**src/rtl/gppm_pkg.sv**
```systemverilog
// Shared definitions for the GPPM LED monitor: channel count, level width, FSM states.
// Latency: n/a (types and constants only).
// Backpressure: n/a.
package gppm_pkg;

   localparam int LED_CH  = 8;
   localparam int LEVEL_W = 8;

   typedef enum logic {
      GPPM_MON_IDLE    = 1'b0,
      GPPM_MON_MEASURE = 1'b1
   } gppm_mon_state_e;

endpackage

```
**src/rtl/gppm_duty_channel.sv**
```systemverilog
// One LED channel: high-time accumulator, scaling to an 8-bit level with saturation, change flag.
// Latency: level/changed update on the edge where latch is high (that edge's sample included).
// Backpressure: none; the accumulator is advanced every cycle by the shared window control.
//
// Ports:
//   clk, reset      - clock, async active-high reset
//   clear           - zero the accumulator (idle or aborted window)
//   sample          - synchronized LED bit, already gated by "measuring"
//   latch           - last cycle of the window: publish level, recompute changed
//   level, changed  - registered outputs, held between latches
module gppm_duty_channel
   import gppm_pkg::*;
#(
   parameter int PERIOD_LOG2 = 8
) (
   input  logic               clk,
   input  logic               reset,
   input  logic               clear,
   input  logic               sample,
   input  logic               latch,
   output logic [LEVEL_W-1:0] level,
   output logic               changed
);

   // One extra bit so a fully-high window (2**PERIOD_LOG2) is representable.
   logic [PERIOD_LOG2:0] acc_q, acc_d, acc_inc;
   logic [LEVEL_W-1:0]   level_q, level_d, level_new;
   logic                 changed_q, changed_d;

   always_comb begin
      acc_inc = acc_q + {{PERIOD_LOG2{1'b0}}, sample};
      // acc >> (PERIOD_LOG2-8) is acc_inc[PERIOD_LOG2 -: 9]; the top bit can only
      // be set for the full count 256, which saturates to 255.
      level_new = acc_inc[PERIOD_LOG2] ? {LEVEL_W{1'b1}}
                                       : acc_inc[PERIOD_LOG2-1 -: LEVEL_W];
      acc_d     = acc_inc;
      level_d   = level_q;
      changed_d = changed_q;
      if (latch) begin
         // Window end wins over clear so a latch on an enable-drop edge completes.
         acc_d     = '0;
         level_d   = level_new;
         changed_d = (level_new != level_q);
      end else if (clear) begin
         acc_d = '0;
      end
   end

   always_ff @(posedge clk or posedge reset) begin
      if (reset) begin
         acc_q     <= '0;
         level_q   <= '0;
         changed_q <= 1'b0;
      end else begin
         acc_q     <= acc_d;
         level_q   <= level_d;
         changed_q <= changed_d;
      end
   end

   assign level   = level_q;
   assign changed = changed_q;

endmodule

```
**src/rtl/gppm_led_monitor.sv**
```systemverilog
// Brightness monitor: synchronizes the eight LED lines and reports per-channel duty once per window.
// Latency: 2-cycle input sync; frame_done exactly 2**PERIOD_LOG2 cycles after enable is sampled high.
// Backpressure: none; results are overwritten every window, enable low idles/aborts.
//
// Ports:
//   clk, reset  - clock, async active-high reset
//   enable      - run measurement; dropping it mid-window discards the partial window
//   leds        - asynchronous LED lines under observation
//   duty        - channel i level at duty[8*i+7:8*i]
//   changed     - bit i set when channel i's latest level differs from the previous one
//   frame_done  - one-cycle pulse on the edge duty/changed update
// PERIOD_LOG2 must be >= 8.
module gppm_led_monitor
   import gppm_pkg::*;
#(
   parameter int PERIOD_LOG2 = 8
) (
   input  logic                      clk,
   input  logic                      reset,
   input  logic                      enable,
   input  logic [LED_CH-1:0]         leds,
   output logic [LED_CH*LEVEL_W-1:0] duty,
   output logic [LED_CH-1:0]         changed,
   output logic                      frame_done
);

   gppm_mon_state_e        state_q, state_d;
   logic [LED_CH-1:0]      sync1_q, sync1_d;
   logic [LED_CH-1:0]      led_s_q, led_s_d;
   logic [PERIOD_LOG2-1:0] wcnt_q, wcnt_d;
   logic                   frame_done_q, frame_done_d;
   logic                   measuring, win_end, acc_clear;
   logic [LED_CH-1:0]      acc_sample;

   always_comb begin
      sync1_d      = leds;
      led_s_d      = sync1_q;
      measuring    = (state_q == GPPM_MON_MEASURE);
      win_end      = measuring && (wcnt_q == {PERIOD_LOG2{1'b1}});
      acc_clear    = !measuring || !enable;
      acc_sample   = measuring ? led_s_q : '0;
      frame_done_d = win_end;
      state_d      = state_q;
      wcnt_d       = '0;
      case (state_q)
         GPPM_MON_IDLE: begin
            if (enable) state_d = GPPM_MON_MEASURE;
         end
         GPPM_MON_MEASURE: begin
            // The counter wraps from max to 0, so windows run back to back.
            if (enable) wcnt_d = wcnt_q + {{(PERIOD_LOG2-1){1'b0}}, 1'b1};
            else        state_d = GPPM_MON_IDLE;
         end
         default: state_d = GPPM_MON_IDLE;
      endcase
   end

   always_ff @(posedge clk or posedge reset) begin
      if (reset) begin
         state_q      <= GPPM_MON_IDLE;
         sync1_q      <= '0;
         led_s_q      <= '0;
         wcnt_q       <= '0;
         frame_done_q <= 1'b0;
      end else begin
         state_q      <= state_d;
         sync1_q      <= sync1_d;
         led_s_q      <= led_s_d;
         wcnt_q       <= wcnt_d;
         frame_done_q <= frame_done_d;
      end
   end

   for (genvar i = 0; i < LED_CH; i++) begin : g_ch
      gppm_duty_channel #(
         .PERIOD_LOG2 (PERIOD_LOG2)
      ) u_ch (
         .clk     (clk),
         .reset   (reset),
         .clear   (acc_clear),
         .sample  (acc_sample[i]),
         .latch   (win_end),
         .level   (duty[i*LEVEL_W +: LEVEL_W]),
         .changed (changed[i])
      );
   end

   assign frame_done = frame_done_q;

endmodule

```
**config.mk**
```make
export PLATFORM = ihp-sg13g2
export DESIGN_NAME = gppm_led_monitor
export DESIGN_NICKNAME = d
export VERILOG_FILES = /design/src/rtl/gppm_pkg.sv /design/src/rtl/gppm_duty_channel.sv /design/src/rtl/gppm_led_monitor.sv
export SDC_FILE = /design/constraint.sdc
export NUM_CORES = 1
export LEC_CHECK = 0
export ABC_AREA = 1
export BUFFER_PORTS_ARGS = -buffer_cell sg13g2_buf_2
export CORE_MARGIN = 35
export CORE_UTILIZATION = 45
export DETAILED_ROUTE_END_ITERATION = 12
export SYNTH_ARGS = -nofsm -noshare
export SYNTH_HDL_FRONTEND = slang
export SYNTH_SLANG_ARGS = --single-unit
```
**constraint.sdc**
```tcl
create_clock -name clk -period 4.4 [get_ports clk]
set_clock_uncertainty 0.1 [all_clocks]
set_input_delay 0.88 -clock clk [delete_from_list [all_inputs] [get_ports clk]]
set_output_delay 0.88 -clock clk [all_outputs]
set_load 0.005 [all_outputs]
```
==> run_results.csv, run 1 <==
group,metric,value,unit
final_layout,diodes,0,
timing,setup_violations,0,
floorplanning,die-area,65200,sq um
clocking,clk_path_buf_depth,3,
worst_setup_path,start_kind,"flop",
timing,finalHoldViolCount,0,
status,status,"finished, violations left",
floorplanning,tapCellCount,0,
route,drc,0,
floorplanning,pin_count,84,
logic_synthesis,synth_nets,987,
route,drt-wirelength-per-cell,23.4,um
grt,grt_pass1_wl,42500,um
clocking,cts_tree,"built",
worst_setup_path,rr_endpoint,"g_ch[1].u_ch.level[5]",
clocking,cts_num_sinks,170,
clocking,cts_resized,0,
grt,antenna_found_initial,0,
grt,grt_max_degree,17,
min_path,worstHoldStart,"led_s_d[5]",
clocking,clkTransAtPathRegs,30,ps
grt,grt_pass1_vias,6605,
worst_setup_path,r2r_slack,1920,ps
timing,drv_fanout,1,
timing,rsz0062_at_grt,"no",
floorplanning,die_y,255,um
route,drtIter0Drc,205,
timing,slew_headroom,87.8,%
route,viasPerCell,5.53,
route,drt_wl_total,26800,um
timing,period_minus_slack,2480,ps
power,ir_drop,3.68,mV
job,cap_violations,0,
clocking,cts-buffers-inserted,49,
worst_setup_path,r2r_cells,18,
logic_synthesis,yosysWarnings,1,
placement,place.gp.congestion,0.502,
clocking,htreeDepth,5,
worst_setup_path,crit_path_max_fanout,7,
min_path,holdPathEnd,"led_s_q[5]",
route,via_count,6347,
grt,track_usage,5.49,%
clocking,insertion_delay,370,ps
timing,worst_slew_pin_slew,305,ps
logic_synthesis,netlist_area,15400,sq um
timing,fin_crit_sh,56.4,%
route,firstDrtPassIters,4,
floorplanning,num_rows,48,
worst_setup_path,arrival,2640,ps
placement,io_buffers,83,
logic_synthesis,syn_inst,976,
floorplanning,core_area,33500,sq um
logic_synthesis,ys_seq_area_share,53.9,%
floorplanning,initial_core_util,46.1,%
logic_synthesis,avgSynthCellArea,15.8,sq um
clocking,root_buffer,"buf_8",
floorplanning,die_w,255,um
grt,gr-max-usage-layer,"Metal2",
clocking,ctsHoldBuffers,0,
timing,fmaxAchievable,403,MHz
worst_setup_path,critPathKind,"reg2reg",
worst_setup_path,timing.rr.start,"wcnt_q[0]",
grt,grt-ovfl-total,0,
worst_setup_path,crit_start,"wcnt_q[0]",
placement,dp_hpwl,20600,um
worst_setup_path,worstSetupEndpointType,"flop",
worst_setup_path,required,4560,ps
timing,slew_viol_final,0,
logic_synthesis,ys_types,25,
min_path,hold_depth,0,
grt,grtUsagemetal4,0,%
grt,use_metal2,13.8,%
final_layout,syn_to_final_growth,15.6,%
final_layout,drive_above_1_share,16.0,%
min_path,hp-class,"reg2reg",
final_layout,nets,1150,
power,power_leakage,1080,nW
logic_synthesis,ys_ff_latch,170,
clocking,cts_setup_buffers,0,
grt,use_metal3,8.62,%
timing,hold_slack,94.5,ps
route,final_antenna_net_count,0,
power,power,0.00375,W
timing,fin_setup_tns,0,ps
power,power_density,210,nW/um^2
status,violations,"fanout limit",
## worst max-delay path, stage by stage, from the launching register on
cell,delay (ps)
dfrbpq_1,190
nand2_1,60
inv_1,50
nand2_1,50
inv_1,50
nand2_1,50
inv_1,60
nand2_1,70
nor2b_1,110
nand2_1,110
nor2_1,90
nand2_1,240
inv_2,110
buf_1,160
buf_1,160
buf_1,170
buf_1,170
buf_1,180
mux2_1,180
## cells by family (layout without fill, tap and decap cells)
group                  count (synthesis)  in the layout  share of synthesized area (%)
AO/OA/AOI/OAI                         76             76                           4.46
flip-flops                           170            170                           53.9
multiplexers                          12             12                           1.41
XOR/XNOR                              73             73                           6.86
AND/OR/NAND/NOR                      508            508                           27.3
buffers and inverters                137            308                           6.02
## state kept, by name, indices dropped and copies added, names as in the netlist
signal / flops
led_s_d: 8
g_ch.u_ch.level: 64
measuring: 1
g_ch.u_ch.acc_q: 72
frame_done: 1
wcnt_q: 8
g_ch.u_ch.changed: 8
led_s_q: 8
## synth_stat cells (all sizes together)
| cell type | count | share of area [%] |
|---|---|---|
| xnor2 | 70 | 6.6 |
| nand2b | 23 | 1.4 |
| a21oi | 27 | 1.6 |
| nand2 | 206 | 10 |
| mux2 | 12 | 1.4 |
| buf | 37 | 2.5 |
| nor3 | 23 | 2.1 |
| nand4 | 8 | 0.56 |
| nor2b | 19 | 1.2 |
| dfrbpq | 170 | 54 |
| nor2 | 151 | 7.2 |
| nand3 | 77 | 4.5 |
| o21ai | 49 | 2.9 |
| xor2 | 3 | 0.28 |
| inv | 100 | 3.5 |
| or2 | 1 | 0.059 |
## placed cells by master (no fill, tap or decap), types with 17 or more instances in the layout
cell / synthesis / final
a21oi_1: 27 / 27
buf_2: 12 / 83
xnor2_1: 70 / 70
nor2_1: 145 / 145
nand2_2: 27 / 27
buf_1: 19 / 66
nand2_1: 179 / 179
buf_8: 2 / 33
dfrbpq_1: 170 / 170
o21ai_1: 49 / 49
inv_1: 99 / 109
nand3_1: 77 / 77
nand2b_1: 23 / 23
nor2b_1: 17 / 17
## stage by stage
step / setup slack [ps] / cell area, sq um / instances / util, %
2_1_floorplan: 322 / 15400 / 976 / -
3_3_place_gp: 2020 / 16300 / 1088 / 48.6
3_5_place_dp: 1910 / 16300 / 1088 / 48.6
4_1_cts: 1890 / 17900 / 1147 / 53.2
5_1_grt: 1530 / 17900 / 1147 / 53.2
6_report: 1920 / 17900 / 1147 / 53.2
## where the power goes
part	total [W]	internal, W	switching (W)
Combinational	0.0000626	0.0000174	0.0000451
Clock	0.00159	0.00108	0.000504
Sequential	0.00210	0.00210	0.00000271
## layer usage
| layer | vias up | wire (um) |
|---|---|---|
| Metal5 | - | 0 |
| Metal4 | 0 | 164 |
| Metal3 | 49 | 11500 |
| Metal2 | 2757 | 15100 |
| Metal1 | 3541 | - |
## worst max-delay path by stage
stage	endpoint	slack [ps]	cells past startpoint
finish	g_ch[1].u_ch.level[5]	1920	18
global route	g_ch[1].u_ch.level[5]	1530	18
CTS	g_ch[1].u_ch.level[5]	1890	18
detailed placement	g_ch[1].u_ch.level[5]	1910	18
global placement	g_ch[1].u_ch.level[5]	2020	18
floorplan	frame_done	320	1
## area by class of cell
cell class	instances	area, sq um
inverters	100	546
repair buffers	149	1230
flip-flops and latches	170	8330
clock buffers	49	1500
clock inverters	10	54.4
fillers	1895	15700
multi-input cells	669	6190
Note: power is estimated with default switching activity, not from simulation.
==> run 2: changes to the inputs <==
--- a/config.mk
+++ b/config.mk
@@ -5,7 +5,7 @@
 export SDC_FILE = /design/constraint.sdc
 export NUM_CORES = 1
 export LEC_CHECK = 0
-export ABC_AREA = 1
+export ABC_AREA = 0
 export BUFFER_PORTS_ARGS = -buffer_cell sg13g2_buf_2
 export CORE_MARGIN = 35
 export CORE_UTILIZATION = 45
==> constraint.sdc (replaced) <==
create_clock -name clk -period 2.6 [get_ports clk]
set_clock_uncertainty 0.1 [all_clocks]
set_input_delay 0.52 -clock clk [delete_from_list [all_inputs] [get_ports clk]]
set_output_delay 0.52 -clock clk [all_outputs]
set_load 0.005 [all_outputs]
==> run_results.csv, run 2 <==
group,metric,value,unit
floorplanning,die_y,272,um
placement,dp_hpwl,27100,um
timing,fmaxAchievable,491,MHz
logic_synthesis,synth_area_leaders,"dfrbpq_1, xnor2_1, nor2_1",
min_path,holdPathEnd,"led_s_q[3]",
worst_setup_path,r2r_cells,9,
placement,place.gp.congestion,0.496,
final_layout,largest_reg_flops,72,
grt,grt_pass1_wl,55300,um
worst_setup_path,r2r_slack,560,ps
logic_synthesis,ys_top_cells_by_count,"dfrbpq_1, nor2_1, buf_1, nand2_1, o21ai_1",
floorplanning,initial_core_util,46.5,%
timing,fin_setup_tns,0,ps
floorplanning,die_w,272,um
floorplanning,core_area,39700,sq um
min_path,worstHoldStart,"led_s_d[3]",
worst_setup_path,start_kind,"flop",
power,ir_drop,7.52,mV
power,p_int,0.00542,W
clocking,cts_num_sinks,170,
logic_synthesis,synth_top_area_share,45.1,%
timing,fin_crit_sh,78.3,%
min_path,hold_depth,0,
timing,rsz0062_at_grt,"no",
timing,setup_violations,0,
power,p_clk_share,42.4,%
logic_synthesis,ys_seq_area_share,45.1,%
timing,period_minus_slack,2040,ps
worst_setup_path,rr_endpoint,"g_ch[0].u_ch.changed",
grt,track_usage,6.22,%
placement,pre_cts_slack,552,ps
logic_synthesis,avgSynthCellArea,15.4,sq um
logic_synthesis,syn_inst,1200,
clocking,ctsHoldBuffers,0,
worst_setup_path,timing.rr.start,"wcnt_q[0]",
floorplanning,die-area,74300,sq um
logic_synthesis,ys_types,34,
logic_synthesis,synth_nets,1211,
final_layout,drive_above_1_share,11.4,%
power,power_frac_comb,1.8,%
timing,worst_slew_pin_slew,400,ps
logic_synthesis,yosysTopAreaCell,"dfrbpq_1",
timing,slew_viol_final,0,
placement,postPlaceCellArea,18900,sq um
power,power_leakage,1300,nW
worst_setup_path,required,2740,ps
final_layout,final_cell_mix,"dfrbpq_1, nor2_1, buf_1, buf_2",
route,drt_wl_total,35100,um
status,violations,"fanout limit",
power,power_density,312,nW/um^2
clocking,cts_resized,0,
placement,io_buffers,83,
timing,finalHoldViolCount,0,
logic_synthesis,yosysWarnings,1,
grt,grt-ovfl-total,0,
status,status,"finished, violations left",
worst_setup_path,crit_path_max_fanout,7,
grt,grt_max_degree,17,
grt,antenna_found_initial,0,
clocking,cts_tree,"built",
floorplanning,num_rows,52,
power,switchingPower,0.000955,W
clocking,clkTransAtPathRegs,30,ps
floorplanning,pin_count,84,
worst_setup_path,arrival,2180,ps
route,drc,0,
route,firstDrtPassIters,5,
logic_synthesis,netlist_area,18500,sq um
clocking,cts_setup_buffers,0,
route,via_count,8413,
final_layout,final_cell_count_no_fill,1321,
min_path,hp-class,"reg2reg",
power,p_sw_share,15.0,%
power,power,0.00638,W
clocking,insertion_delay,370,ps
clocking,root_buffer,"buf_8",
route,final_antenna_net_count,0,
clocking,clk_path_buf_depth,3,
logic_synthesis,yosysMostFrequentCell,"dfrbpq_1",
final_layout,diodes,0,
route,drtIter0Drc,424,
worst_setup_path,critPathKind,"reg2reg",
final_layout,top_register,"g_ch.u_ch.acc_q",
grt,grt_pass1_vias,8496,
route,drt-wirelength-per-cell,26.6,um
timing,drv_fanout,1,
floorplanning,tapCellCount,0,
route,viasPerCell,6.37,
timing,slew_headroom,84.1,%
final_layout,nets,1324,
job,cap_violations,0,
worst_setup_path,worstSetupEndpointType,"flop",
final_layout,layout_commonest_cell,"dfrbpq_1",
timing,worst_slack,564,ps
logic_synthesis,ys_ff_latch,170,
placement,placedCellCount,1262,
power,power_frac_seq,55.8,%
clocking,cts-buffers-inserted,49,
clocking,htreeDepth,5,
logic_synthesis,ys.flop_type,"dfrbpq_1",
final_layout,fin_area,20500,sq um
final_layout,syn_to_final_growth,10.8,%
run 2: changes by cell type after synthesis, moves of 23 or more:
cell | previous run | this run
a22oi_1 | 0 | 33
buf_1 | 19 | 79
nand2_2 | 27 | 0
and2_1 | 0 | 23
a21oi_1 | 27 | 65
o21ai_1 | 49 | 77
xor2_1 | 3 | 38
inv_1 | 99 | 56
nor3_1 | 7 | 43
nand2_1 | 179 | 77
a21o_1 | 0 | 43
run 2: worst max path at each step:
stage,to,from,slack (ps)
2_1_floorplan,frame_done,reset,300
3_3_place_gp,g_ch[0].u_ch.changed,wcnt_q[0],650
3_5_place_dp,g_ch[0].u_ch.changed,wcnt_q[0],550
4_1_cts,g_ch[0].u_ch.changed,wcnt_q[0],550
5_1_grt,g_ch[4].u_ch.changed,measuring,360
6_report,g_ch[0].u_ch.changed,wcnt_q[0],560
run 2: cells by family after synthesis:
kind of cell	after synthesis	synth area share [%]
XOR/XNOR	112	8.81
AND/OR/NAND/NOR	489	23.9
flip-flops	170	45.1
multiplexers	18	1.77
AO/OA/AOI/OAI	232	13.0
buffers and inverters	179	7.38
run 2: area by class of cell:
type,instances,area [sq um]
fillers,2301,19300
multi-input cells,851,8760
flip-flops and latches,170,8330
clock buffers,49,1500
repair buffers,184,1490
inverters,57,314
clock inverters,10,54.4
run 2: critical path, cell delays in order, from the launching register on:
cell and delay (ps):
dfrbpq_1 220, and4_1 220, and4_1 220, nand3_1 260, buf_1 190, buf_1 150
buf_1 150, buf_1 150, nor4_1 170, a22oi_1 70
run 2: routing by layer:
metal   global-route usage [%]  up-vias  wire length [um]
Metal5                       0        -                 0
Metal4                       0        0               751
Metal3                    9.85      142             15200
Metal2                    15.6     3823             19100
Metal1                       -     4448                 -
run 2: per-stage QoR:
stage | utilization, % | hold WS, ps
6_report | 51.5 | 93.9
5_1_grt | 51.5 | 90.4
4_1_cts | 51.5 | 95.9
2_1_floorplan | - | 83.6
3_5_place_dp | 47.6 | 88.6
3_3_place_gp | 47.6 | 85.0
run 2: power by group through the flow:
stage	registers [W]	clock network, W	logic (W)
CTS	0.00356	0.00273	0.000114
detailed placement	0.00359	0	0.000113
global placement	0.00359	0	0.000112
global route	0.00356	0.00285	0.000126
floorplan	0.00360	0	0.0000772
finish	0.00356	0.00270	0.000112
==> run 3: changes to the inputs <==
==> constraint.sdc (replaced) <==
create_clock -name clk -period 2.1 [get_ports clk]
set_clock_uncertainty 0.1 [all_clocks]
set_input_delay 0.42 -clock clk [delete_from_list [all_inputs] [get_ports clk]]
set_output_delay 0.42 -clock clk [all_outputs]
set_load 0.005 [all_outputs]
==> run_results.csv, run 3 (synthesized netlist as in run 2, its figures left out) <==
group,metric,value,unit
min_path,hp-class,"in2reg",
final_layout,final_cell_mix,"dfrbpq_1, nor2_1, buf_1, buf_2",
power,p_sw_share,15.0,%
power,ir_drop,10.7,mV
timing,drv_fanout,1,
grt,grt-ovfl-total,0,
timing,setup_violations,0,
placement,io_buffers,83,
route,drt-metal2-wl,18600,um
timing,worst_slew_pin_slew,347,ps
power,power_frac_seq,55.7,%
final_layout,largest_reg_flops,72,
status,status,"finished, violations left",
placement,pre_cts_slack,184,ps
route,drt_wl_total,34700,um
job,cap_violations,0,
route,final_antenna_net_count,0,
route,via_count,8434,
clocking,insertion_delay,370,ps
timing,fmaxAchievable,528,MHz
final_layout,diodes,0,
power,power_density,382,nW/um^2
route,wl_metal4,807,um
timing,period_minus_slack,1890,ps
clocking,cts-buffers-inserted,49,
timing,worst_slack,206,ps
floorplanning,die-area,74300,sq um
route,drtIter0Drc,459,
route,drt-wirelength-per-cell,25.9,um
timing,slew_headroom,86.1,%
floorplanning,core_area,39700,sq um
floorplanning,tapCellCount,0,
route,top_layer_used,"Metal4",
clocking,htreeDepth,5,
final_layout,layout_commonest_cell,"dfrbpq_1",
grt,grt_pass1_wl,54500,um
placement,placedCellCount,1272,
clocking,root_buffer,"buf_8",
final_layout,drive_above_1_share,12.1,%
floorplanning,pin_count,84,
final_layout,nets,1342,
clocking,clk_path_buf_depth,3,
timing,fin_crit_sh,90.2,%
grt,grt_max_degree,17,
grt,grt_pass1_vias,8412,
worst_setup_path,worstSetupEndpointType,"flop",
worst_setup_path,slowest_delay,270,ps
timing,finalHoldViolCount,0,
route,viasPerCell,6.30,
clocking,cts_num_sinks,170,
route,drc,0,
timing,slew_viol_final,0,
worst_setup_path,crit_chain,"buf_1, buf_2, and4_1, nand3_1, xnor2_1, and2_1, o21ai_1, nor3_1, a22oi_1",
worst_setup_path,required,2240,ps
placement,place.gp.congestion,0.495,
power,power_frac_comb,1.9,%
floorplanning,die_w,272,um
timing,fin_setup_tns,0,ps
clocking,cts_resized,0,
status,violations,"fanout limit",
worst_setup_path,arrival,2040,ps
floorplanning,die_y,272,um
placement,dp_hpwl,26600,um
power,switchingPower,0.00119,W
grt,antenna_found_initial,0,
worst_setup_path,crit_slowest_cell,"xnor2_1",
timing,rsz0062_at_grt,"no",
grt,track_usage,6.12,%
route,firstDrtPassIters,4,
power,power_leakage,1300,nW
clocking,clkTransAtPathRegs,30,ps
power,p_int,0.00672,W
final_layout,top_register,"g_ch.u_ch.acc_q",
final_layout,syn_to_final_growth,12.3,%
final_layout,final_cell_count_no_fill,1339,
floorplanning,num_rows,52,
worst_setup_path,start_kind,"flop",
power,p_clk_share,42.4,%
worst_setup_path,crit_path_max_fanout,7,
clocking,cts_tree,"built",
floorplanning,initial_core_util,46.5,%
route,wl_metal3,15300,um
worst_setup_path,critPathKind,"reg2reg",
==> run 3: worst paths after layout <==
path,startpoint,endpoint,slack (ps),cells past startpoint
min in group asynchronous,reset,g_ch[4].u_ch.level[7],210,2
hold / removal,leds[2],led_s_d[2],40,1
hold reg to reg,led_s_d[4],led_s_q[4],90,0
setup / recovery,measuring,g_ch[0].u_ch.changed,210,9
max in group asynchronous,reset,g_ch[5].u_ch.level[6],1120,5
setup reg to reg,measuring,g_ch[0].u_ch.changed,210,9
==> run 3: layer usage <==
| layer | vias up | global-route usage (%) |
|---|---|---|
| Metal1 | 4494 | - |
| Metal2 | 3799 | 15.3 |
| Metal3 | 141 | 9.72 |
| Metal4 | 0 | 0.0173 |
| Metal5 | - | 0 |
==> run 3: layout make-up <==
class                           count  area, sq um
Inverter                           57          318
Clock inverter                     10         54.4
Multi-Input combinational cell    851         8760
Clock buffer                       49         1500
Fill cell                        2229        19000
Timing Repair Buffer              202         1750
Sequential cell                   170         8330
==> run 3: what timing repair did <==
item | 4_1_cts | 5_1_grt
setup buffers | 0 | 2
setup endpoints to repair | 0 | 4
hold endpoints to repair | 0 | 6
hold buffers | 0 | 6
==> run 3: metrics by stage <==
stage | hold slack [ps] | util [%] | cell area [sq um] | total power (W)
3_3_place_gp | 84.1 | 47.9 | 19000 | 0.00459
2_1_floorplan | 83.6 | - | 18500 | 0.00454
5_1_grt | 3.68 | 52.2 | 20700 | 0.00813
3_5_place_dp | 84.2 | 47.9 | 19000 | 0.00459
4_1_cts | 0.609 | 51.9 | 20600 | 0.00796
6_report | 40.6 | 52.2 | 20700 | 0.00792
==> run 3: power groups by stage <==
stage	Combinational, W	Sequential (W)	Clock (W)
floorplan	0.0000957	0.00444	0
global placement	0.000145	0.00445	0
detailed placement	0.000146	0.00445	0
CTS	0.000147	0.00441	0.00340
global route	0.000169	0.00441	0.00355
finish	0.000151	0.00441	0.00336
==> run 3: worst max-delay path, delay by kind of cell (launching register included) <==
family                 cells  cell delay [ps]
flip-flops                 1              260
buffers and inverters      2              330
AO/OA/AOI/OAI              2              140
XOR/XNOR                   1              270
AND/OR/NAND/NOR            4              660
